This run uses the ASAP7 PDK with modified .lib files. The gates' delay, capacitance and power values were changed, so the results differ from those of the original ASAP7. The other PDK files (.lef, .gds, wire RC) are unchanged.

## src/rtl/alu_arb_pkg.sv

```systemverilog
// Shared types and constants for the ALU arbiter: FSM states, default widths,
// requester indices and the ALU opcodes used by the attached datapath.
package alu_arb_pkg;

  localparam int unsigned WIDTH_DEF = 16;
  localparam int unsigned OPW_DEF   = 4;
  localparam int unsigned FLW_DEF   = 4;

  localparam logic REQ0 = 1'b0;
  localparam logic REQ1 = 1'b1;

  localparam logic [3:0] OP_ADD = 4'd0;
  localparam logic [3:0] OP_SUB = 4'd1;
  localparam logic [3:0] OP_AND = 4'd2;
  localparam logic [3:0] OP_OR  = 4'd3;

  typedef enum logic [1:0] {
    ST_IDLE = 2'd0,
    ST_EXEC = 2'd1,
    ST_RESP = 2'd2
  } state_e;

  function automatic logic [1:0] idx2onehot(input logic idx);
    return idx ? 2'b10 : 2'b01;
  endfunction

endpackage

```

## src/rtl/alu_arbiter_if.sv

```systemverilog
// Bundle of requester, ALU and response signals around alu_arbiter.
// slave = the arbiter itself, master = requesters plus ALU environment.
interface alu_arbiter_if
  import alu_arb_pkg::*;
#(
  parameter int unsigned WIDTH = WIDTH_DEF,
  parameter int unsigned OPW   = OPW_DEF,
  parameter int unsigned FLW   = FLW_DEF
);
  logic [1:0]       req_valid;
  logic [1:0]       req_ready;
  logic [WIDTH-1:0] req_a0;
  logic [WIDTH-1:0] req_b0;
  logic [OPW-1:0]   req_op0;
  logic [WIDTH-1:0] req_a1;
  logic [WIDTH-1:0] req_b1;
  logic [OPW-1:0]   req_op1;
  logic [WIDTH-1:0] alu_a;
  logic [WIDTH-1:0] alu_b;
  logic [OPW-1:0]   alu_op;
  logic [WIDTH-1:0] alu_y;
  logic [FLW-1:0]   alu_flags;
  logic [1:0]       rsp_valid;
  logic [WIDTH-1:0] rsp_data;
  logic [FLW-1:0]   rsp_flags;
  logic             busy;
  logic [15:0]      op_count;

  modport slave (
    input  req_valid, req_a0, req_b0, req_op0, req_a1, req_b1, req_op1,
    input  alu_y, alu_flags,
    output req_ready, alu_a, alu_b, alu_op,
    output rsp_valid, rsp_data, rsp_flags, busy, op_count
  );

  modport master (
    output req_valid, req_a0, req_b0, req_op0, req_a1, req_b1, req_op1,
    output alu_y, alu_flags,
    input  req_ready, alu_a, alu_b, alu_op,
    input  rsp_valid, rsp_data, rsp_flags, busy, op_count
  );

endinterface

```

## src/rtl/rr_arbiter2.sv

```systemverilog
// Two-way combinational arbiter. ALU_ARB_RR_EN selects round-robin tie
// breaking; otherwise requester 0 has fixed priority.
module rr_arbiter2 (
  input  logic [1:0] i_req,
  input  logic       i_last,
  input  logic       i_enable,
  output logic [1:0] o_gnt
);

`ifndef ALU_ARB_RR_EN
  logic w_unused_last;
  assign w_unused_last = i_last;
`endif

  // Grant selection; ties resolved by the build-time policy.
  always_comb begin
    o_gnt = 2'b00;
    if (i_enable) begin
      case (i_req)
        2'b01:   o_gnt = 2'b01;
        2'b10:   o_gnt = 2'b10;
`ifdef ALU_ARB_RR_EN
        2'b11:   o_gnt = i_last ? 2'b01 : 2'b10;
`else
        2'b11:   o_gnt = 2'b01;
`endif
        default: o_gnt = 2'b00;
      endcase
    end else begin
      o_gnt = 2'b00;
    end
  end

endmodule

```

## src/rtl/alu_arbiter.sv

```systemverilog
// Shares one ALU between two requesters: IDLE -> EXEC -> RESP per operation.
// Build option: define ALU_ARB_RR_EN for round-robin arbitration.
module alu_arbiter
  import alu_arb_pkg::*;
#(
  parameter int unsigned WIDTH = WIDTH_DEF,
  parameter int unsigned OPW   = OPW_DEF,
  parameter int unsigned FLW   = FLW_DEF
) (
  input logic          clk,
  input logic          rst_n,
  alu_arbiter_if.slave bus
);

  state_e           r_state;
  logic             r_gnt;
  logic             r_last_grant;
  logic [WIDTH-1:0] r_alu_a;
  logic [WIDTH-1:0] r_alu_b;
  logic [OPW-1:0]   r_alu_op;
  logic [1:0]       r_rsp_valid;
  logic [WIDTH-1:0] r_rsp_data;
  logic [FLW-1:0]   r_rsp_flags;
  logic             r_busy;
  logic [15:0]      r_op_count;

  logic [1:0]       w_gnt;
  logic             w_accept;
  logic             w_win_idx;
  logic [WIDTH-1:0] w_sel_a;
  logic [WIDTH-1:0] w_sel_b;
  logic [OPW-1:0]   w_sel_op;

  rr_arbiter2 u_arb (
    .i_req    (bus.req_valid),
    .i_last   (r_last_grant),
    .i_enable (r_state == ST_IDLE),
    .o_gnt    (w_gnt)
  );

  assign w_accept  = |(bus.req_valid & w_gnt);
  assign w_win_idx = w_gnt[1];

  // Operand mux for whichever requester currently holds the grant.
  always_comb begin
    w_sel_a  = bus.req_a0;
    w_sel_b  = bus.req_b0;
    w_sel_op = bus.req_op0;
    if (w_win_idx == REQ1) begin
      w_sel_a  = bus.req_a1;
      w_sel_b  = bus.req_b1;
      w_sel_op = bus.req_op1;
    end else begin
      w_sel_a  = bus.req_a0;
      w_sel_b  = bus.req_b0;
      w_sel_op = bus.req_op0;
    end
  end

  // Control FSM with operand, result and counter registers.
  always_ff @(posedge clk) begin
    if (!rst_n) begin
      r_state      <= ST_IDLE;
      r_gnt        <= REQ0;
      r_last_grant <= REQ1;
      r_alu_a      <= '0;
      r_alu_b      <= '0;
      r_alu_op     <= '0;
      r_rsp_valid  <= 2'b00;
      r_rsp_data   <= '0;
      r_rsp_flags  <= '0;
      r_busy       <= 1'b0;
      r_op_count   <= 16'h0000;
    end else begin
      case (r_state)
        ST_IDLE: begin
          r_rsp_valid <= 2'b00;
          if (w_accept) begin
            r_alu_a      <= w_sel_a;
            r_alu_b      <= w_sel_b;
            r_alu_op     <= w_sel_op;
            r_gnt        <= w_win_idx;
            r_last_grant <= w_win_idx;
            r_busy       <= 1'b1;
            r_state      <= ST_EXEC;
          end
        end
        ST_EXEC: begin
          // The response pulse is raised here so it is registered during RESP.
          r_rsp_data  <= bus.alu_y;
          r_rsp_flags <= bus.alu_flags;
          r_rsp_valid <= idx2onehot(r_gnt);
          r_state     <= ST_RESP;
        end
        ST_RESP: begin
          r_rsp_valid <= 2'b00;
          r_op_count  <= r_op_count + 16'd1;
          r_busy      <= 1'b0;
          r_state     <= ST_IDLE;
        end
        default: begin
          r_rsp_valid <= 2'b00;
          r_busy      <= 1'b0;
          r_state     <= ST_IDLE;
        end
      endcase
    end
  end

  assign bus.req_ready = w_gnt;
  assign bus.alu_a     = r_alu_a;
  assign bus.alu_b     = r_alu_b;
  assign bus.alu_op    = r_alu_op;
  assign bus.rsp_valid = r_rsp_valid;
  assign bus.rsp_data  = r_rsp_data;
  assign bus.rsp_flags = r_rsp_flags;
  assign bus.busy      = r_busy;
  assign bus.op_count  = r_op_count;

endmodule

```

## src/flat_wrapper.sv

```systemverilog
// flat-port wrapper written by rule: the top's interface ports become plain ports
module alu_arbiter_flat import alu_arb_pkg::*;
#(
  parameter int unsigned WIDTH = WIDTH_DEF,
  parameter int unsigned OPW   = OPW_DEF,
  parameter int unsigned FLW   = FLW_DEF
)
  (clk, rst_n, bus_req_valid, bus_req_a0, bus_req_b0, bus_req_op0, bus_req_a1, bus_req_b1, bus_req_op1, bus_alu_y, bus_alu_flags, bus_req_ready, bus_alu_a, bus_alu_b, bus_alu_op, bus_rsp_valid, bus_rsp_data, bus_rsp_flags, bus_busy, bus_op_count);
  alu_arbiter_if #(.WIDTH(WIDTH), .OPW(OPW), .FLW(FLW)) bus_i ();
  input logic clk;
  input logic rst_n;
  input wire logic [$bits(bus_i.req_valid)-1:0] bus_req_valid;
  input wire logic [$bits(bus_i.req_a0)-1:0] bus_req_a0;
  input wire logic [$bits(bus_i.req_b0)-1:0] bus_req_b0;
  input wire logic [$bits(bus_i.req_op0)-1:0] bus_req_op0;
  input wire logic [$bits(bus_i.req_a1)-1:0] bus_req_a1;
  input wire logic [$bits(bus_i.req_b1)-1:0] bus_req_b1;
  input wire logic [$bits(bus_i.req_op1)-1:0] bus_req_op1;
  input wire logic [$bits(bus_i.alu_y)-1:0] bus_alu_y;
  input wire logic [$bits(bus_i.alu_flags)-1:0] bus_alu_flags;
  output wire logic [$bits(bus_i.req_ready)-1:0] bus_req_ready;
  output wire logic [$bits(bus_i.alu_a)-1:0] bus_alu_a;
  output wire logic [$bits(bus_i.alu_b)-1:0] bus_alu_b;
  output wire logic [$bits(bus_i.alu_op)-1:0] bus_alu_op;
  output wire logic [$bits(bus_i.rsp_valid)-1:0] bus_rsp_valid;
  output wire logic [$bits(bus_i.rsp_data)-1:0] bus_rsp_data;
  output wire logic [$bits(bus_i.rsp_flags)-1:0] bus_rsp_flags;
  output wire logic [$bits(bus_i.busy)-1:0] bus_busy;
  output wire logic [$bits(bus_i.op_count)-1:0] bus_op_count;
  assign bus_i.req_valid = bus_req_valid;
  assign bus_i.req_a0 = bus_req_a0;
  assign bus_i.req_b0 = bus_req_b0;
  assign bus_i.req_op0 = bus_req_op0;
  assign bus_i.req_a1 = bus_req_a1;
  assign bus_i.req_b1 = bus_req_b1;
  assign bus_i.req_op1 = bus_req_op1;
  assign bus_i.alu_y = bus_alu_y;
  assign bus_i.alu_flags = bus_alu_flags;
  assign bus_req_ready = bus_i.req_ready;
  assign bus_alu_a = bus_i.alu_a;
  assign bus_alu_b = bus_i.alu_b;
  assign bus_alu_op = bus_i.alu_op;
  assign bus_rsp_valid = bus_i.rsp_valid;
  assign bus_rsp_data = bus_i.rsp_data;
  assign bus_rsp_flags = bus_i.rsp_flags;
  assign bus_busy = bus_i.busy;
  assign bus_op_count = bus_i.op_count;
  alu_arbiter #(.WIDTH(WIDTH), .OPW(OPW), .FLW(FLW)) u_core (.clk(clk), .rst_n(rst_n), .bus(bus_i));
endmodule
```

## config.mk

```make
export PLATFORM = asap7
export DESIGN_NAME = alu_arbiter_flat
export DESIGN_NICKNAME = d
export VERILOG_FILES = /design/src/rtl/alu_arb_pkg.sv /design/src/rtl/alu_arbiter_if.sv /design/src/rtl/rr_arbiter2.sv /design/src/rtl/alu_arbiter.sv /design/src/flat_wrapper.sv
export SDC_FILE = /design/constraint.sdc
export NUM_CORES = 1
export LEC_CHECK = 0
export BC_NLDM_LIB_FILES = /design/modified/asap7sc7p5t_AO_RVT_FF_nldm_211120.lib /design/modified/asap7sc7p5t_INVBUF_RVT_FF_nldm_220122.lib /design/modified/asap7sc7p5t_OA_RVT_FF_nldm_211120.lib /design/modified/asap7sc7p5t_SIMPLE_RVT_FF_nldm_211120.lib /design/modified/asap7sc7p5t_SEQ_RVT_FF_nldm_220123.lib
export BUFFER_PORTS_ARGS = -buffer_cell BUFx2_ASAP7_75t_R
export CORE_UTILIZATION = 30
export CORNER = BC
export DETAILED_ROUTE_END_ITERATION = 16
export MAX_ROUTING_LAYER = M5
export PLACE_DENSITY = 0.52
export SETUP_SLACK_MARGIN = 5.0
export SYNTH_ARGS = -nofsm -noshare
export SYNTH_HDL_FRONTEND = slang
export SYNTH_SLANG_ARGS = --single-unit
```

## constraint.sdc

```tcl
# times in ps, capacitances in fF
create_clock -name clk -period 225 [get_ports clk]
set_input_delay 11.25 -clock clk [delete_from_list [all_inputs] [get_ports clk]]
set_output_delay 11.25 -clock clk [all_outputs]
set_load 3 [all_outputs]
```

## asap7_excerpts/config.mk

```make
# Excerpt of asap7/config.mk
# A value set with ?= is a default, which the design's own settings replace.
export DONT_USE_CELLS          = *x1p*_ASAP7* *xp*_ASAP7*
export DONT_USE_CELLS          += SDF* ICG*
export PLACE_DENSITY ?= 0.60
export MIN_ROUTING_LAYER       ?= M2
export MIN_CLK_ROUTING_LAYER   ?= M4
export MAX_ROUTING_LAYER       ?= M7
```

## asap7_excerpts/tech.lef

```lef
# Excerpt of asap7/lef/asap7_tech_1x_201209.lef
LAYER M1
  TYPE ROUTING ;
  DIRECTION VERTICAL ;
  PITCH 0.036 ;
  WIDTH 0.018 ;
END M1
LAYER M2
  TYPE ROUTING ;
  DIRECTION HORIZONTAL ;
  WIDTH 0.018 ;
  PITCH 0.045 0.036 ;
END M2
LAYER M3
  TYPE ROUTING ;
  DIRECTION VERTICAL ;
  PITCH 0.036 ;
  WIDTH 0.018 ;
END M3
LAYER M4
  TYPE ROUTING ;
  DIRECTION HORIZONTAL ;
  PITCH 0.048 ;
  WIDTH 0.024 ;
END M4
LAYER M5
  TYPE ROUTING ;
  DIRECTION VERTICAL ;
  PITCH 0.048 ;
  WIDTH 0.024 ;
END M5
LAYER M6
  TYPE ROUTING ;
  DIRECTION HORIZONTAL ;
  PITCH 0.064 ;
  WIDTH 0.032 ;
END M6
LAYER M7
  TYPE ROUTING ;
  DIRECTION VERTICAL ;
  PITCH 0.064 ;
  WIDTH 0.032 ;
  TYPE ROUTING ;
  DIRECTION VERTICAL ;
END M7
# Excerpt of asap7/lef/asap7sc7p5t_28_R_1x_220121a.lef
SITE asap7sc7p5t
  CLASS CORE ;
  SIZE 0.054 BY 0.270 ;
END asap7sc7p5t
```

## asap7_excerpts/setRC.tcl

```tcl
# Excerpt of asap7/setRC.tcl
# Resistance in kohm and capacitance in fF, per um of wire. Final timing uses extracted values instead.
set_layer_rc -layer M2 -resistance 4.62311E-02 -capacitance 1.84542E-01
set_layer_rc -layer M3 -resistance 3.63251E-02 -capacitance 1.53955E-01
set_layer_rc -layer M4 -resistance 2.03083E-02 -capacitance 1.89434E-01
set_layer_rc -layer M5 -resistance 1.93005E-02 -capacitance 1.71593E-01
set_layer_rc -layer M6 -resistance 1.18619E-02 -capacitance 1.76146E-01
set_layer_rc -layer M7 -resistance 1.25311E-02 -capacitance 1.47030E-01
set_wire_rc -signal -resistance 3.23151E-02 -capacitance 1.73323E-01
set_wire_rc -clock -resistance 5.13971E-02 -capacitance 1.44549E-01
```

## asap7_excerpts/modified/cells.lib

```liberty
/* modified .lib: these are not the original PDK's values */
/* Excerpt of the modified library that the flow read. It holds, for a selection of cell families,
   the type with the most total area after synthesis (run 1). It also covers part of the worst setup
   path after layout (run 1). Some of that path's arcs have their delay table, with only the index
   points near the path's slews and loads. Further tables are examples, with their first few index
   points only. Units and nominal conditions, the same in each file, are given once. Everything else
   is left out. */
/* /design/modified/asap7sc7p5t_AO_RVT_FF_nldm_211120.lib (modified) */
library (asap7sc7p5t_AO_RVT_FF_nldm_211120) {
  delay_model : table_lookup;
  capacitive_load_unit (1,ff);
  leakage_power_unit : "1pW";
  time_unit : "1ps";
  voltage_unit : "1V";
  input_threshold_pct_fall : 50;
  input_threshold_pct_rise : 50;
  nom_voltage : 0.77;
  output_threshold_pct_fall : 50;
  output_threshold_pct_rise : 50;
  slew_lower_threshold_pct_fall : 10;
  slew_lower_threshold_pct_rise : 10;
  slew_upper_threshold_pct_fall : 90;
  slew_upper_threshold_pct_rise : 90;
  lu_table_template (delay_template_7x7_x1) {
    variable_1 : input_net_transition;
    variable_2 : total_output_net_capacitance;
  }
  power_lut_template (power_template_7x7_x1) {
    variable_1 : input_transition_time;
    variable_2 : total_output_net_capacitance;
  }
  cell (AO21x1_ASAP7_75t_R) {
    area : 0.08748;
    leakage_power () {
      value : 41.0076;
    }
    pin (Y) {
      direction : output;
      function : "(A1 * A2) + (B)";
      max_capacitance : 46.08;
      timing () {
        related_pin : "A1";
        timing_sense : positive_unate;
        timing_type : combinational;
        cell_rise (delay_template_7x7_x1) {
          index_1 ("5, 10");
          index_2 ("0.72, 1.44");
          values ( \
            "6.15275, 7.2878", \
            "6.59085, 7.72775" \
          );
        }
      }
      internal_power () {
        related_pin : "B";
        when : "(!A1 * !A2)";
        rise_power (power_template_7x7_x1) {
          index_1 ("5, 10");
          index_2 ("0.72, 1.44");
          values ( \
            "0.0784747, 0.0821665", \
            "0.0747067, 0.0777445" \
          );
        }
      }
    }
    pin (A1) {
      direction : input;
      capacitance : 0.644808;
    }
    pin (A2) {
      direction : input;
      capacitance : 0.65954;
    }
    pin (B) {
      direction : input;
      capacitance : 0.659842;
    }
  }
}
/* /design/modified/asap7sc7p5t_INVBUF_RVT_FF_nldm_220122.lib (modified) */
library (asap7sc7p5t_INVBUF_RVT_FF_nldm_211120) {
  lu_table_template (delay_template_7x7_x1) {
    variable_1 : input_net_transition;
    variable_2 : total_output_net_capacitance;
  }
  cell (BUFx2_ASAP7_75t_R) {
    area : 0.0729;
    leakage_power () {
      value : 86.1088;
    }
    pin (Y) {
      direction : output;
      function : "A";
      max_capacitance : 92.16;
      timing () {
        related_pin : "A";
        timing_sense : positive_unate;
        timing_type : combinational;
        cell_rise (delay_template_7x7_x1) {
          index_1 ("5, 10");
          index_2 ("2.88, 5.76");
          values ( \
            "8.02727, 10.2009", \
            "8.84141, 11.0163" \
          );
        }
      }
    }
    pin (A) {
      direction : input;
      capacitance : 0.882874;
    }
  }
  cell (INVx1_ASAP7_75t_R) {
    area : 0.04374;
    leakage_power () {
      value : 15.9819;
    }
    pin (Y) {
      direction : output;
      function : "!A";
      max_capacitance : 46.08;
      timing () {
        related_pin : "A";
        timing_sense : negative_unate;
        timing_type : combinational;
        cell_rise (delay_template_7x7_x1) {
          index_1 ("10, 20, 40, 80");
          index_2 ("0.72, 1.44, 2.88");
          values ( \
            "4.2985, 5.70207, 8.18233", \
            "5.64612, 7.51049, 10.4483", \
            "7.52869, 10.001, 13.9365", \
            "10.1191, 13.5136, 18.7597" \
          );
        }
      }
    }
    pin (A) {
      direction : input;
      capacitance : 0.936691;
    }
  }
}
/* /design/modified/asap7sc7p5t_OA_RVT_FF_nldm_211120.lib (modified) */
library (asap7sc7p5t_OA_RVT_FF_nldm_211120) {
  lu_table_template (delay_template_7x7_x1) {
    variable_1 : input_net_transition;
    variable_2 : total_output_net_capacitance;
  }
  power_lut_template (power_template_7x7_x1) {
    variable_1 : input_transition_time;
    variable_2 : total_output_net_capacitance;
  }
  cell (OA211x2_ASAP7_75t_R) {
    area : 0.11664;
    leakage_power () {
      value : 69.2181;
    }
    pin (Y) {
      direction : output;
      function : "(A1 * B * C) + (A2 * B * C)";
      max_capacitance : 92.16;
      timing () {
        related_pin : "A1";
        timing_sense : positive_unate;
        timing_type : combinational;
        cell_rise (delay_template_7x7_x1) {
          index_1 ("5, 10, 20");
          index_2 ("1.44, 2.88, 5.76");
          values ( \
            "14.1321, 16.2378, 19.7155", \
            "15.1685, 17.2043, 20.6988", \
            "17.1638, 19.2491, 22.7304" \
          );
        }
      }
      internal_power () {
        related_pin : "C";
        when : "(!A1 * A2 * B)";
        rise_power (power_template_7x7_x1) {
          index_1 ("5, 10");
          index_2 ("1.44, 2.88, 5.76");
          values ( \
            "0.239452, 0.245712, 0.255347", \
            "0.237232, 0.24328, 0.252997" \
          );
        }
      }
    }
    pin (A1) {
      direction : input;
      capacitance : 0.611518;
    }
    pin (A2) {
      direction : input;
      capacitance : 0.644573;
    }
    pin (B) {
      direction : input;
      capacitance : 0.493829;
    }
    pin (C) {
      direction : input;
      capacitance : 0.505405;
    }
  }
}
/* /design/modified/asap7sc7p5t_SIMPLE_RVT_FF_nldm_211120.lib (modified) */
library (asap7sc7p5t_SIMPLE_RVT_FF_nldm_250407) {
  lu_table_template (delay_template_7x7) {
    variable_1 : input_net_transition;
    variable_2 : total_output_net_capacitance;
  }
  cell (AND3x1_ASAP7_75t_R) {
    area : 0.08748;
    cell_leakage_power : 43.848;
    leakage_power () {
      value : 43.848;
    }
    pin (Y) {
      direction : output;
      function : "(A * B * C)";
      max_capacitance : 46.08;
      timing () {
        related_pin : "A";
        timing_sense : positive_unate;
        timing_type : combinational;
        cell_rise (delay_template_7x7) {
          index_1 ("10, 20, 40");
          index_2 ("0.72, 1.44");
          values ( \
            "12.4651, 14.331", \
            "14.2896, 16.1652", \
            "16.7471, 18.6415" \
          );
        }
      }
    }
    pin (A) {
      direction : input;
      capacitance : 0.908118;
    }
    pin (B) {
      direction : input;
      capacitance : 0.851301;
    }
    pin (C) {
      direction : input;
      capacitance : 0.89713;
    }
  }
  cell (NAND2x1_ASAP7_75t_R) {
    area : 0.08748;
    cell_leakage_power : 67.9112;
    leakage_power () {
      value : 67.9112;
    }
    pin (Y) {
      direction : output;
      function : "(!A) + (!B)";
      max_capacitance : 46.08;
      timing () {
        related_pin : "B";
        timing_sense : negative_unate;
        timing_type : combinational;
        cell_fall (delay_template_7x7) {
          index_1 ("40, 80");
          index_2 ("0.72, 1.44, 2.88");
          values ( \
            "5.94914, 8.10341, 11.4777", \
            "6.92498, 9.70807, 14.2339" \
          );
        }
      }
    }
    pin (A) {
      direction : input;
      capacitance : 1.44583;
    }
    pin (B) {
      direction : input;
      capacitance : 1.44794;
    }
  }
  cell (NOR2x1_ASAP7_75t_R) {
    area : 0.08748;
    cell_leakage_power : 21.5603;
    leakage_power () {
      value : 21.5603;
    }
    pin (Y) {
      direction : output;
      function : "(!A * !B)";
      max_capacitance : 46.08;
      timing () {
        related_pin : "A";
        timing_sense : negative_unate;
        timing_type : combinational;
        cell_rise (delay_template_7x7) {
          index_1 ("5, 10");
          index_2 ("0.72, 1.44");
          values ( \
            "6.17799, 7.89804", \
            "7.28769, 9.06264" \
          );
        }
      }
    }
    pin (A) {
      direction : input;
      capacitance : 1.66684;
    }
    pin (B) {
      direction : input;
      capacitance : 1.68941;
    }
  }
  cell (OR3x1_ASAP7_75t_R) {
    area : 0.08748;
    cell_leakage_power : 42.2279;
    leakage_power () {
      value : 42.2279;
    }
    pin (Y) {
      direction : output;
      function : "(A) + (B) + (C)";
      max_capacitance : 46.08;
      timing () {
        related_pin : "A";
        timing_sense : positive_unate;
        timing_type : combinational;
        cell_rise (delay_template_7x7) {
          index_1 ("5, 10");
          index_2 ("0.72, 1.44");
          values ( \
            "8.68741, 10.4975", \
            "9.91121, 11.7236" \
          );
        }
      }
    }
    pin (A) {
      direction : input;
      capacitance : 0.967469;
    }
    pin (B) {
      direction : input;
      capacitance : 0.907517;
    }
    pin (C) {
      direction : input;
      capacitance : 0.956477;
    }
  }
  cell (XNOR2x2_ASAP7_75t_R) {
    area : 0.16038;
    cell_leakage_power : 126.579;
    leakage_power () {
      value : 126.579;
    }
    pin (Y) {
      direction : output;
      function : "(A * B) + (!A * !B)";
      max_capacitance : 92.16;
      timing () {
        related_pin : "A";
        timing_sense : non_unate;
        timing_type : combinational;
        cell_rise (delay_template_7x7) {
          index_1 ("5, 10, 20");
          index_2 ("1.44, 2.88, 5.76");
          values ( \
            "13.4779, 14.9518, 17.5978", \
            "14.229, 15.7063, 18.3496", \
            "15.5434, 17.0188, 19.669" \
          );
        }
      }
    }
    pin (A) {
      direction : input;
      capacitance : 1.27704;
    }
    pin (B) {
      direction : input;
      capacitance : 1.19692;
    }
  }
}
/* /design/modified/asap7sc7p5t_SEQ_RVT_FF_nldm_220123.lib (modified) */
library (asap7sc7p5t_SEQ_RVT_FF_nldm_220123) {
  lu_table_template (delay_template_7x7) {
    variable_1 : input_net_transition;
    variable_2 : total_output_net_capacitance;
  }
  power_lut_template (passive_power_template_7x1) {
    variable_1 : input_transition_time;
  }
  cell (DFFHQNx1_ASAP7_75t_R) {
    area : 0.2916;
    leakage_power () {
      value : 76.856;
    }
    pin (QN) {
      direction : output;
      function : "IQN";
      max_capacitance : 46.08;
      timing () {
        related_pin : "CLK";
        timing_sense : non_unate;
        timing_type : rising_edge;
        cell_rise (delay_template_7x7) {
          index_1 ("10, 20, 40");
          index_2 ("1.44, 2.88");
          values ( \
            "19.3097, 22.0361", \
            "20.6125, 23.3353", \
            "22.4685, 25.1903" \
          );
        }
      }
    }
    pin (CLK) {
      direction : input;
      capacitance : 0.756914;
      internal_power () {
        when : "(!D * !QN)";
        fall_power (passive_power_template_7x1) {
          index_1 ("5, 10");
          values ( \
            "0.496358, 0.492351" \
          );
        }
      }
    }
    pin (D) {
      direction : input;
      capacitance : 0.900957;
    }
    ff (IQN,IQNN) {
      clocked_on : "CLK";
      next_state : "!D";
    }
  }
}
```

Results with the modified .lib:
After elaboration in Yosys (flattened, before gate mapping)
Index checks and enable logic that the tools add are counted.
{ "op_classes": {"n_bitwise": 2, "add_sub_neg": 1, "n_reduce_logical": 6, "n_mux": 10, "n_eq_ne": 6} }
{ "ops": {"columns": ["operator", "n"], "rows": [
  ["$mux W16", 2],
  ["$add A16 B1 Y16 const B", 1],
  ["$pmux W2 S2", 2],
  ["$eq A2 B2 Y1 const B", 3],
  ["$mux W2", 3],
  ["$reduce_and A2 Y1", 3],
  ["$eq A2 B1 Y1 const B", 2],
  ["$mux W4", 1],
  ["$reduce_or A2 Y1", 2],
  ["$and A2 B2 Y2", 1],
  ["$logic_not A2 Y1", 1],
  ["$ne A2 B1 Y1 const B", 1],
  ["$pmux W1 S2", 1],
  ["$mux W1", 1],
  ["$not A1 Y1", 1]
]} }
{ "totals": {"out_inout_bits": 77, "word_cells": 35, "register_bits": 78, "inputBits": 96} }

Depth between registers and ports, before layout
Gate-level depths: netlist (run 1).
{ "depth": {"depth_word": 8, "ltp_mapped": 6} }

By module
Synthesis (run 1) repeated with hierarchy kept, for this count alone.
{ "hier_totals": {"cells_unflattened": 457, "hier_area_um2": 54.952} }
{ "modules_own_cells": {"columns": ["module", "instances", "cells_each", "area_per_inst_um2"], "rows": [
  ["alu_arbiter", 1, 454, 54.704],
  ["rr_arbiter2", 1, 3, 0.248]
]} }

Worst setup path after synthesis (run 1)
OpenSTA, ideal clock, no wires.
{ "synth_timing": {"kind": "reg-to-reg", "from": "reg u_core.r_state[1]", "to": "reg u_core.r_op_count[13], in the netlist u_core.bus.op_count[13]", "path_stages_with_launch": 5, "n_path_buf": 0, "arrival_time_ps": 135.2, "slack_ps": 85.7, "path_cell_list": "DFFHQNx1 OR2x2 OR4x2 OR5x1 OA211x2"} }
{ "synth_between": {"elab_chain_len": 1} }
{ "synth_lines": {"columns": ["element", "line", "text"], "rows": [
  ["start: declaration", "alu_arbiter.sv:15", "state_e r_state;"],
  ["start signal: assignment", "alu_arbiter.sv:63", "r_state <= ST_IDLE;"],
  ["start signal: assignment", "alu_arbiter.sv:85", "r_state <= ST_EXEC;"],
  ["start signal: assignment", "alu_arbiter.sv:93", "r_state <= ST_RESP;"],
  ["$eq A2 B2 Y1", "alu_arbiter.sv:75", "case (r_state)"],
  ["end signal: assignment", "alu_arbiter.sv:97", "r_op_count <= r_op_count + 16'd1;"],
  ["end: declaration", "alu_arbiter.sv:25", "logic [15:0] r_op_count;"]
]} }
No other way between the ends.
A chain may end at the register's enable or synchronous reset.

Final worst setup path (run 1)
{ "layout_timing": {"from": "reg u_core.r_state[0]", "to": "out bus_req_ready[1]"} }
{ "layout_between": {"elab_chain_len": 2} }
{ "layout_lines": {"columns": ["element", "line", "text"], "rows": [
  ["$logic_not A2 Y1", "alu_arbiter.sv:37", ".i_enable (r_state == ST_IDLE),"],
  ["$mux W2", "rr_arbiter2.sv:18", "if (i_enable) begin"],
  ["end: declaration", "flat_wrapper.sv:21", "output wire logic [$bits(bus_i.req_ready)-1:0] bus_req_ready;"]
]} }
No other way between the ends.

The excerpt's cells in the synthesized netlist (run 1)
{ "synth_cell_usage": {"columns": ["cell_type", "n", "area_um2"], "rows": [
  ["DFFHQNx1", 78, 22.745],
  ["OA211x2", 59, 6.882],
  ["AO21x1", 47, 4.112],
  ["AND3x1", 45, 3.937],
  ["INVx1", 84, 3.674],
  ["NAND2x1", 37, 3.237],
  ["BUFx2", 33, 2.406],
  ["OR3x1", 25, 2.187],
  ["NOR2x1", 8, 0.700],
  ["XNOR2x2", 2, 0.321],
  ["types not in the excerpt (11)", 34, 3.514],
  ["all cells", 452, 53.713]
]} }

Cell delays on the worst setup path of the routed design (run 1)
Extracted parasitics: loads include the wires, and delays are computed at the effective capacitance, not at the whole load.
{ "layout_path_start": {"kind": "reg-to-output", "launch_clock_arrival_ps": 27.1} }
{ "layout_arcs": {"columns": ["cell_type", "arc", "edge_in_out", "wire_delay_in_ps", "input_slew_ps", "fanout", "load_cap_fF", "arc_delay_ps"], "rows": [
  ["DFFHQNx1", "CLK->QN", "rise->rise", 0.0, 12.3, 2, 2.09, 20.8],
  ["BUFx3", "A->Y", "rise->rise", 0.1, 10.7, 25, 26.01, 16.9],
  ["AND3x1", "A->Y", "rise->rise", 0.6, 32.2, 1, 1.14, 16.9],
  ["BUFx3", "A->Y", "rise->rise", 0.1, 8.6, 38, 41.88, 21.2],
  ["NAND2x1", "B->Y", "rise->fall", 2.5, 51.9, 1, 1.12, 7.5],
  ["BUFx3", "A->Y", "fall->fall", 0.1, 10.5, 37, 31.23, 11.4],
  ["INVx1", "A->Y", "fall->rise", 6.2, 38.6, 1, 0.96, 8.2],
  ["BUFx2", "A->Y", "rise->rise", 0.1, 9.7, 1, 3.21, 8.9]
]} }
{ "layout_path_end": {"arrival_time_ps": 148.7, "t_required_ps": 213.8, "slack_ps": 65.1} }

Results with the modified .lib:
==> key figures, run 1 <==
Synthesis
  – Biggest area contributors in the synthesized netlist: DFFHQNx1_ASAP7_75t_R 42%, OA211x2_ASAP7_75t_R 13%, AO21x1_ASAP7_75t_R 7.7%
  – Share of synthesized registers carrying an async set or reset: 0%
  – Cell taking the most area after synthesis: DFFHQNx1_ASAP7_75t_R
  – Post-synth top cells: 84 x INVx1_ASAP7_75t_R, 78 x DFFHQNx1_ASAP7_75t_R, 59 x OA211x2_ASAP7_75t_R, 47 x AO21x1_ASAP7_75t_R, 45 x AND3x1_ASAP7_75t_R
  – #FFs+latches synth: 78
  – Average size of a mapped cell: 0.119 um2
  – Post-Syn Instances: 452
  – Post-Synthesis Net Count: 548
  – Prevailing post-synth register cell: DFFHQNx1_ASAP7_75t_R
  – Most common cell in the synthesized netlist: INVx1_ASAP7_75t_R
  – Synth warnings: 1
  – Sequential element share of the synthesized area: 42.3%
  – Area share of the leading cell type in the synthesized netlist: 42.3%
  – Distinct cell type count of the synthesized netlist: 21
  – Post-synth design cell area: 53.7 um2

Drt
  – Total routed wirelength: 1.41 mm
  – Vias per std cell: 6.34
  – Drt first-iter violations: 107
  – Detail Route Antenna Nets: 0
  – Total number of vias: 4504
  – Routed WL per cell: 1.98 um
  – Pre-antenna DRT Iters: 2
  – Remaining DRCs: 0

Final layout
  – Post-synthesis to final-layout area growth: 29.2%
  – Layout filler cell count: 930
  – Final antenna diode count: 0
  – Share of layout cells above drive strength 1: 44.8%
  – Util after Layout: 39.3%
  – Net count reported at finish: 705

Flow run
  – Max-cap violations: 0

Power and ir drop
  – Sequential fraction of design power: 37.7%
  – Fraction of power consumed by the clock network: 34.6%
  – Power Internal: 0.000666 W
  – Net switching power figure: 0.000483 W
  – Total power density per cell area: 16600 nW/um2
  – Standby leakage power: 29.2 nW
  – Portion of total power attributed to combinational logic: 27.7%
  – Switching share of total power: 42.0%
  – Peak supply drop: 3.81 mV

STA
  – Crit path time final: 160 ps
  – Slew @ Worst Pin: 139 ps
  – RSZ-0062 raised after global routing: no
  – Setup violation total in the final timing report: 0
  – Hold violation total from the final report: 0
  – Part of the cycle the worst path needs: 71.1%
  – Final TNS setup: 0 ps
  – Worst clock skew: 2.01 ps
  – Max_slew headroom: 56.6%
  – Max Transition Viols Final: 0
  – Max frequency: 6250 MHz

Setup path
  – Launching element of the worst setup path: u_core.r_state[0]
  – Highest cell delay on the worst timing path: 21 ps
  – Reg-to-reg startpoint: u_core.r_state[0]
  – Critical path peak fanout: 38
  – Category of the worst setup path launch point: flop
  – Classification of the worst setup path: flop to primary output
  – Worst reg2reg endpoint: u_core.bus.alu_a[12]
  – Data required time at the worst endpoint: 214 ps
  – Endpoint type of the worst setup path: primary output
  – Most used cell, CP: BUFx3_ASAP7_75t_R
  – Slowest stage cell on the critical path: BUFx3_ASAP7_75t_R
  – Critical path, cell by cell: BUFx3 -> AND3x1 -> BUFx3 -> NAND2x1 -> BUFx3 -> INVx1 -> BUFx2
  – Path depth of the worst reg2reg path: 7
  – Destination of the critical timing path: bus_req_ready[1]
  – Worst R2R Setup Slack: 76 ps
  – Data arrival at the endpoint of the critical path: 149 ps

Clocking
  – Buffer cell driving the clock tree root: BUFx4_ASAP7_75t_R
  – Clk sink count: 78
  – Clock-pin slew reported for the worst setup and hold paths after clock tree synthesis: 13 ps
  – Number of resized instances in the post-cts repair step: 0
  – CTS tree: done
  – Hold-fix buffers at CTS: 0
  – Number of H-tree levels: 3
  – Number of CTS-inserted buffers: 9
  – Max Buffers Root-to-Sink: 2
  – Clock latency of the later-clocked register in the worst-skew pair: 28 ps
  – # Post-CTS Setup Buffers: 0

Run status
  – Run status: finished, final reports clean

Global routing
  – Remaining global-route overflow: 0
  – Wire length of the first global-routing pass: 2.16 mm
  – Pin count of the biggest net entering global routing: 81
  – GR Util All Layers: 9.46%
  – Via count of the first global-routing pass: 4362

Floorplanning
  – Die outline height: 15.4 um
  – Area of the die: 237 um2
  – Boundary pin count: 173
  – Die Width: 15.4 um
  – Placeable Area: 176 um2
  – Site row count: 49
  – Initial cell density of the core: 30.4%

Placement
  – Input/output buffers: 172
  – Sum of net half-perimeters after detailed placement: 1.01 mm
  – Gpl congestion: 0.593

Hold path
  – Hold Path Class: primary input to flop
==> registers in the layout, indices dropped and copies added, names as in the netlist <==
signal / count
u_core.bus.rsp_valid: 2
u_core.r_gnt: 1
u_core.bus.rsp_data: 16
u_core.bus.op_count: 16
u_core.bus.alu_a: 16
u_core.bus.rsp_flags: 4
u_core.bus.busy: 1
u_core.bus.alu_op: 4
u_core.r_state: 2
u_core.bus.alu_b: 16
==> critical path, delay by kind of cell, from the launching register on <==
| kind | cells | cell delay [ps] |
|---|---|---|
| flip-flops | 1 | 21 |
| buffers and inverters | 5 | 67 |
| AND/OR/NAND/NOR | 2 | 24 |
==> cell families after synthesis <==
| kind of cell | Yosys count | synth area share [%] |
|---|---|---|
| AOI/OAI and AO/OA | 109 | 21.2 |
| and+or+nand+nor | 146 | 24.5 |
| DFF | 78 | 42.3 |
| xor gates and xnor gates | 2 | 0.597 |
| buffers and inverters | 117 | 11.3 |
==> worst min path at each step <==
stage / to / depth (start not counted) / start / slack, ps
after global routing: u_core.bus.alu_b[8] / 3 / bus_req_b0[8] / 3
after CTS: u_core.bus.alu_b[8] / 3 / bus_req_b0[8] / 4
final: u_core.bus.alu_b[8] / 3 / bus_req_b0[8] / 4
after global placement: u_core.bus.op_count[14] / 1 / u_core.bus.op_count[14] / 23
after floorplan: u_core.r_state[1] / 1 / rst_n / 16
after detailed placement: u_core.bus.op_count[14] / 1 / u_core.bus.op_count[14] / 22
==> metrics by stage <==
stage | cells | power (W) | setup slack [ps] | cell area, um2 | hold slack (ps)
final | 710 | 0.00115 | 65.1 | 69.4 | 4.30
after global placement | 696 | 0.000764 | 80.3 | 67.4 | 22.7
after global routing | 710 | 0.00119 | 56.9 | 69.4 | 3.20
after CTS | 710 | 0.00116 | 61.5 | 69.4 | 3.82
after floorplan | 452 | 0.000674 | 85.7 | 53.7 | 15.8
after detailed placement | 696 | 0.000764 | 79.1 | 67.4 | 21.8
==> layer usage <==
metal | global-route usage (%) | wire length (um) | vias up
M1 | - | - | 1830
M2 | 17.3 | 598 | 2288
M3 | 12.3 | 561 | 296
M4 | 3.54 | 169 | 90
M5 | 2.80 | 77 | 0
M6 | - | 0 | 0
M7 | - | 0 | -
==> layout by cell type, fill, tap and decap left out, types with 2 or more instances in the layout <==
master / count
AND2x2_ASAP7_75t_R: 11
AND3x1_ASAP7_75t_R: 45
AND4x1_ASAP7_75t_R: 2
AND5x1_ASAP7_75t_R: 6
AO21x1_ASAP7_75t_R: 47
BUFx16f_ASAP7_75t_R: 2
BUFx2_ASAP7_75t_R: 172
BUFx3_ASAP7_75t_R: 6
BUFx4_ASAP7_75t_R: 9
BUFx8_ASAP7_75t_R: 2
DFFHQNx1_ASAP7_75t_R: 78
INVx1_ASAP7_75t_R: 84
NAND2x1_ASAP7_75t_R: 37
NOR2x1_ASAP7_75t_R: 8
OA211x2_ASAP7_75t_R: 59
OR2x2_ASAP7_75t_R: 4
OR3x1_ASAP7_75t_R: 24
OR3x4_ASAP7_75t_R: 2
OR4x1_ASAP7_75t_R: 4
XNOR2x2_ASAP7_75t_R: 2
==> power by group through the flow <==
stage / Combinational, W / Sequential, W / Clock (W)
2_1_floorplan: 0.000232 / 0.000443 / 0
3_3_place_gp: 0.000319 / 0.000444 / 0
3_5_place_dp: 0.000319 / 0.000444 / 0
4_1_cts: 0.000321 / 0.000434 / 0.000405
5_1_grt: 0.000335 / 0.000436 / 0.000422
6_report: 0.000319 / 0.000434 / 0.000397
==> layout make-up <==
type / instances / area [um2] / share of cell area [%]
multi-input cells: 257 / 24.9 / 35.9
flip-flops and latches: 78 / 22.7 / 32.8
repair buffers: 179 / 13.2 / 19.0
inverters: 84 / 3.67 / 5.30
well taps: 98 / 2.86 / 4.12
clock buffers: 13 / 1.91 / 2.75
clock inverters: 1 / 0.0729 / 0.105
Note: power is estimated with default switching activity, not from simulation.
==> inputs of run 2 (changes only) <==
clock period = 165 ps   (was 225 ps; I/O delays follow)
Results with the modified .lib:
==> run 2 against run 1 <==
Via count is essentially flat. Non-clock buffer count grew 6. Hold slack lost 2.0 ps. Register-to-register slack lost 43 ps. Largest cell class unchanged. Power grew 37%. Clock skew shrank 0.097 ps. Utilization grew 0.32 points. Count of clock-buffer cells in the layout grew 1. Cell count grew 0.99%. Sequential share of layout area shrank 0.27 points. Combinational power grew 37%. Worst setup slack lost 37 ps.
==> key figures, run 2 (same netlist as run 1, synthesis figures left out) <==
Run status
  – Run status: finished, final reports clean

Floorplanning
  – Die outline height: 15.4 um
  – Boundary pin count: 173
  – Initial cell density of the core: 30.4%
  – Site row count: 49
  – Placeable Area: 176 um2
  – Die Width: 15.4 um
  – Area of the die: 237 um2

Clocking
  – Number of resized instances in the post-cts repair step: 0
  – Number of CTS-inserted buffers: 9
  – Clk sink count: 78
  – Clock latency of the later-clocked register in the worst-skew pair: 27 ps
  – Clock-pin slew reported for the worst setup and hold paths after clock tree synthesis: 12 ps
  – Max Buffers Root-to-Sink: 2
  – Buffer cell driving the clock tree root: BUFx4_ASAP7_75t_R
  – Number of H-tree levels: 3
  – Hold-fix buffers at CTS: 0
  – CTS tree: done
  – # Post-CTS Setup Buffers: 0

Setup path
  – Critical path peak fanout: 37
  – Classification of the worst setup path: flop to primary output
  – Data arrival at the endpoint of the critical path: 128 ps
  – Critical path, cell by cell: AND3x1 -> NAND2x1 -> BUFx3 -> INVx1 -> BUFx2
  – Worst path top cell family by delay: simple AND/OR/NAND/NOR gates
  – Category of the worst setup path launch point: flop
  – Crit path buffers/inverters: 3
  – Highest cell delay on the worst timing path: 29 ps
  – Endpoint type of the worst setup path: primary output
  – Slowest stage cell on the critical path: DFFHQNx1_ASAP7_75t_R
  – Data required time at the worst endpoint: 157 ps

Drt
  – M2 routed wirelength after detailed routing: 595 um
  – Detail Route Antenna Nets: 0
  – Routed WL per cell: 1.94 um
  – Vias per std cell: 6.28
  – M4 wire length: 147 um
  – Routed wire length on M3: 566 um
  – Drt first-iter violations: 84
  – Pre-antenna DRT Iters: 4
  – Total number of vias: 4505
  – Remaining DRCs: 0
  – Total routed wirelength: 1.39 mm

Final layout
  – Layout filler cell count: 899
  – Most frequent cells in the layout: 173 x BUFx2_ASAP7_75t_R, 84 x INVx1_ASAP7_75t_R, 78 x DFFHQNx1_ASAP7_75t_R
  – Post-synthesis to final-layout area growth: 30.2%
  – Multi-input gate area: 24.9 um2
  – Most frequent standard cell in the layout excluding fill and tap cells: BUFx2_ASAP7_75t_R
  – Sequential cell area in the final layout: 22.7 um2
  – Final antenna diode count: 0
  – Net count reported at finish: 711
  – Share of layout cells above drive strength 1: 45.4%
  – Util after Layout: 39.6%

STA
  – Max Transition Viols Final: 0
  – Crit path time final: 136 ps
  – Slew @ Worst Pin: 106 ps
  – Part of the cycle the worst path needs: 82.7%
  – Max_slew headroom: 66.8%
  – RSZ-0062 raised after global routing: no
  – Final TNS setup: 0 ps
  – Max frequency: 7330 MHz
  – Setup violation total in the final timing report: 0
  – Worst clock skew: 1.91 ps
  – Hold WS: 2.27 ps
  – Hold violation total from the final report: 0

Global routing
  – Wire length of the first global-routing pass: 2.10 mm
  – Remaining global-route overflow: 0
  – Pin count of the biggest net entering global routing: 48
  – Via count of the first global-routing pass: 4304
  – GR Util All Layers: 9.19%

Power and ir drop
  – Fraction of power consumed by the clock network: 34.5%
  – Sequential fraction of design power: 37.7%
  – Standby leakage power: 29.8 nW
  – Portion of total power attributed to combinational logic: 27.8%
  – Power Internal: 0.000915 W
  – Net switching power figure: 0.000656 W
  – Total power density per cell area: 22500 nW/um2
  – Peak supply drop: 5.66 mV
  – Switching share of total power: 41.8%

Placement
  – Gpl congestion: 0.602
  – Input/output buffers: 172
  – Sum of net half-perimeters after detailed placement: 1.02 mm

Flow run
  – Max-cap violations: 0

Hold path
  – Hold Path Class: primary input to flop
-- run 2: worst register-to-register path: stages, from the launching register on --
cell and delay, ps:
DFFHQNx1_ASAP7_75t_R 28, OR4x1_ASAP7_75t_R 30, OR2x2_ASAP7_75t_R 20, OR5x1_ASAP7_75t_R 32, OA211x2_ASAP7_75t_R 20
-- run 2: area by class of cell --
type,count,area share (%)
clock buffer,14,2.79
clock inverter,1,0.104
inverter,84,5.25
multi-input combinational,257,35.6
sequential,78,32.5
tap,98,4.09
timing repair buffer,185,19.6
-- run 2: through the flow --
step / power [W] / setup slack, ps / instances / instance area (um2)
CTS: 0.00159 / 26.9 / 717 / 69.9
global placement: 0.00104 / 32.5 / 702 / 67.9
finish: 0.00157 / 28.5 / 717 / 69.9
global route: 0.00163 / 21.8 / 717 / 69.9
floorplan: 0.000920 / 25.7 / 452 / 53.7
detailed placement: 0.00104 / 31.6 / 702 / 67.9
-- run 2: metal layers --
layer / share of wire (%) / up-vias / track usage (%)
M1: - / 1843 / -
M2: 43 / 2285 / 16.6
M3: 41 / 290 / 12.3
M4: 11 / 87 / 2.62
M5: 5.8 / 0 / 3.26
M6: 0 / 0 / -
M7: 0 / - / -
-- run 2: power groups by stage --
| stage | Sequential (W) | Combinational (W) | Clock [W] |
|---|---|---|---|
| 6_report | 0.000592 | 0.000437 | 0.000542 |
| 5_1_grt | 0.000595 | 0.000459 | 0.000575 |
| 3_3_place_gp | 0.000606 | 0.000438 | 0 |
| 4_1_cts | 0.000593 | 0.000441 | 0.000553 |
| 3_5_place_dp | 0.000606 | 0.000438 | 0 |
| 2_1_floorplan | 0.000604 | 0.000316 | 0 |
-- run 2: path summary, 6_finish.rpt --
kind                           startpoint  slack (ps)  cells after the start                      end
setup / recovery        u_core.r_state[1]          29                      5         bus_req_ready[1]
hold reg to reg   u_core.bus.op_count[14]          22                      1  u_core.bus.op_count[14]
setup reg to reg   u_core.bus.op_count[4]          33                      4  u_core.bus.op_count[13]
hold / removal              bus_req_b0[8]           2                      3      u_core.bus.alu_b[8]
==> inputs of run 3 (changes only) <==
PLACE_DENSITY = 0.54   (was 0.52)
clock period = 124 ps   (was 165 ps; I/O delays follow)
Results with the modified .lib:
==> run 3 against run 2 <==
The run now ends with negative setup slack unresolved. Count of clock-buffer cells in the layout unchanged. Clock power up 26%. Utilization rose by 2.9 points. Power up 34%. Via count rose by 5.9%. Design area increased by 7.3%. Wire length increased by 3.4%. Critical path depth stayed put. Critical endpoint is now u_core.bus.op_count[5]. Critical path type is now flop to flop. Global-route usage grew 0.42 points. Register-to-register slack worse by 33 ps. First-iteration DRC count up 52%. Non-clock buffer count is 55 higher.
==> key figures, run 3 (same netlist as run 1, synthesis figures left out) <==
STA
  – Final TNS setup: -0.966 ps
  – Worst clock skew: 2.47 ps
  – RSZ-0062 raised after global routing: yes
  – Max frequency: 8020 MHz
  – Slew @ Worst Pin: 56.5 ps
  – Max_slew headroom: 82.3%
  – Hold WS: 1.75 ps
  – Max Transition Viols Final: 0
  – Setup violation total in the final timing report: 2
  – Crit path time final: 125 ps
  – Part of the cycle the worst path needs: 100%
  – Setup slack after layout: -0.613 ps
  – Hold violation total from the final report: 0

Global routing
  – Wire length of the first global-routing pass: 2.21 mm
  – Remaining global-route overflow: 0
  – GR Util All Layers: 9.61%
  – Pin count of the biggest net entering global routing: 31
  – Via count of the first global-routing pass: 4686

Power and ir drop
  – Net switching power figure: 0.000891 W
  – Total power density per cell area: 28100 nW/um2
  – Peak supply drop: 7.02 mV
  – Power Internal: 0.00122 W
  – Fraction of power consumed by the clock network: 32.5%
  – Sequential fraction of design power: 37.3%
  – Standby leakage power: 34.6 nW
  – Switching share of total power: 42.3%
  – Portion of total power attributed to combinational logic: 30.2%

Hold path
  – Hold Crit Start: bus_req_b0[4]
  – Hold Path Class: primary input to flop

Floorplanning
  – Die Width: 15.4 um
  – Placeable Area: 176 um2
  – Site row count: 49
  – Boundary pin count: 173
  – Die outline height: 15.4 um
  – Area of the die: 237 um2
  – Initial cell density of the core: 30.4%

Clocking
  – Number of CTS-inserted buffers: 9
  – Number of H-tree levels: 3
  – CTS tree: done
  – Clk sink count: 78
  – Max Buffers Root-to-Sink: 2
  – Clock-pin slew reported for the worst setup and hold paths after clock tree synthesis: 12 ps
  – Clock latency of the later-clocked register in the worst-skew pair: 28 ps
  – Buffer cell driving the clock tree root: BUFx4_ASAP7_75t_R

Setup path
  – Launching element of the worst setup path: u_core.r_state[1]
  – Worst R2R Setup Slack: -0.6 ps
  – Category of the worst setup path launch point: flop
  – Reg-to-reg startpoint: u_core.r_state[1]
  – Path depth of the worst reg2reg path: 5
  – Classification of the worst setup path: flop to flop
  – Endpoint type of the worst setup path: flop
  – Data required time at the worst endpoint: 149 ps
  – Worst reg2reg endpoint: u_core.bus.op_count[5]
  – Critical path peak fanout: 4
  – Data arrival at the endpoint of the critical path: 149 ps
  – Destination of the critical timing path: u_core.bus.op_count[5]

Drt
  – Total number of vias: 4769
  – Vias per std cell: 6.17
  – Routed WL per cell: 1.86 um
  – Pre-antenna DRT Iters: 3
  – Remaining DRCs: 0
  – Drt first-iter violations: 128
  – Total routed wirelength: 1.44 mm
  – Detail Route Antenna Nets: 0

Placement
  – Sum of net half-perimeters after detailed placement: 1.06 mm
  – Input/output buffers: 172
  – Placed cells: 723
  – Pre-CTS setup slack: 0.326 ps
  – Gpl congestion: 0.609

Final layout
  – Final antenna diode count: 0
  – Layout Cells excl Fill: 773
  – Util after Layout: 42.5%
  – Share of layout cells above drive strength 1: 50.7%
  – Post-synthesis to final-layout area growth: 39.7%
  – Most frequent cells in the layout: 204 x BUFx2_ASAP7_75t_R, 83 x INVx1_ASAP7_75t_R, 76 x DFFHQNx1_ASAP7_75t_R
  – Net count reported at finish: 766
  – Layout filler cell count: 888
  – Most frequent standard cell in the layout excluding fill and tap cells: BUFx2_ASAP7_75t_R

Flow run
  – Max-cap violations: 0

Run status
  – Failing checks: negative setup slack
  – Run status: complete, but fails checks
==> run 3: cell types whose count changed in the layout (fill, tap and decap cells not counted), sizes merged <==
| cell | before | now |
|---|---|---|
| BUF | 199 | 254 |
| INV | 85 | 86 |
==> run 3: per-stage QoR <==
step / total power, W / area (um2)
floorplan: 0.00122 / 53.8
global placement: 0.00142 / 70.4
detailed placement: 0.00142 / 70.4
CTS: 0.00213 / 74.4
global route: 0.00219 / 75.0
finish: 0.00211 / 75.0
==> run 3: worst min path at each step <==
stage	endpoint	slack, ps	cells after the start
floorplan	u_core.r_state[1]	12	1
global placement	u_core.bus.op_count[14]	22	1
detailed placement	u_core.bus.op_count[14]	22	1
CTS	u_core.bus.alu_b[3]	0.01	3
global route	u_core.bus.alu_b[7]	0.2	3
finish	u_core.bus.alu_b[4]	2	3
==> run 3: power by group through the flow <==
stage	sequential, W	combinational (W)	clock [W]
floorplan	0.000804	0.000420	0
global placement	0.000804	0.000613	0
detailed placement	0.000805	0.000614	0
CTS	0.000787	0.000637	0.000704
global route	0.000791	0.000670	0.000731
finish	0.000786	0.000638	0.000685
==> run 3: critical path, cell delays in order, from the launching register on <==
cell and delay [ps]:
DFFHQNx2_ASAP7_75t_R 23, OR2x2_ASAP7_75t_R 17, OR4x2_ASAP7_75t_R 33, BUFx3_ASAP7_75t_R 10, OR3x4_ASAP7_75t_R 27, AND3x1_ASAP7_75t_R 10
==> run 3: final cells by class <==
cell class,count,area (um2),area share [%]
clock buffers,14,1.75,2.33
clock inverters,2,0.146,0.194
inverters,84,3.69,4.92
multi-input cells,257,25.0,33.3
flip-flops and latches,78,22.8,30.3
well taps,98,2.86,3.81
repair buffers,240,18.9,25.1
==> run 3: repair_timing <==
action                                  in CTS  in global routing
endpoints found under the hold margin       25                  7
pin swaps                                    8                  6
setup buffers                                2                  0
hold buffers                                25                  7
resized for setup                            3                  5
endpoints found under the setup margin       7                 23
==> run 3: metal layers <==
layer	wire length, um	share of wire [%]	GRT usage [%]	up-vias
M5	74	5.1	2.55	0
M2	590	41	16.6	2405
M7	0	0	-	-
M1	-	-	-	1954
M4	168	12	3.36	84
M3	605	42	13.7	326
M6	0	0	-	0
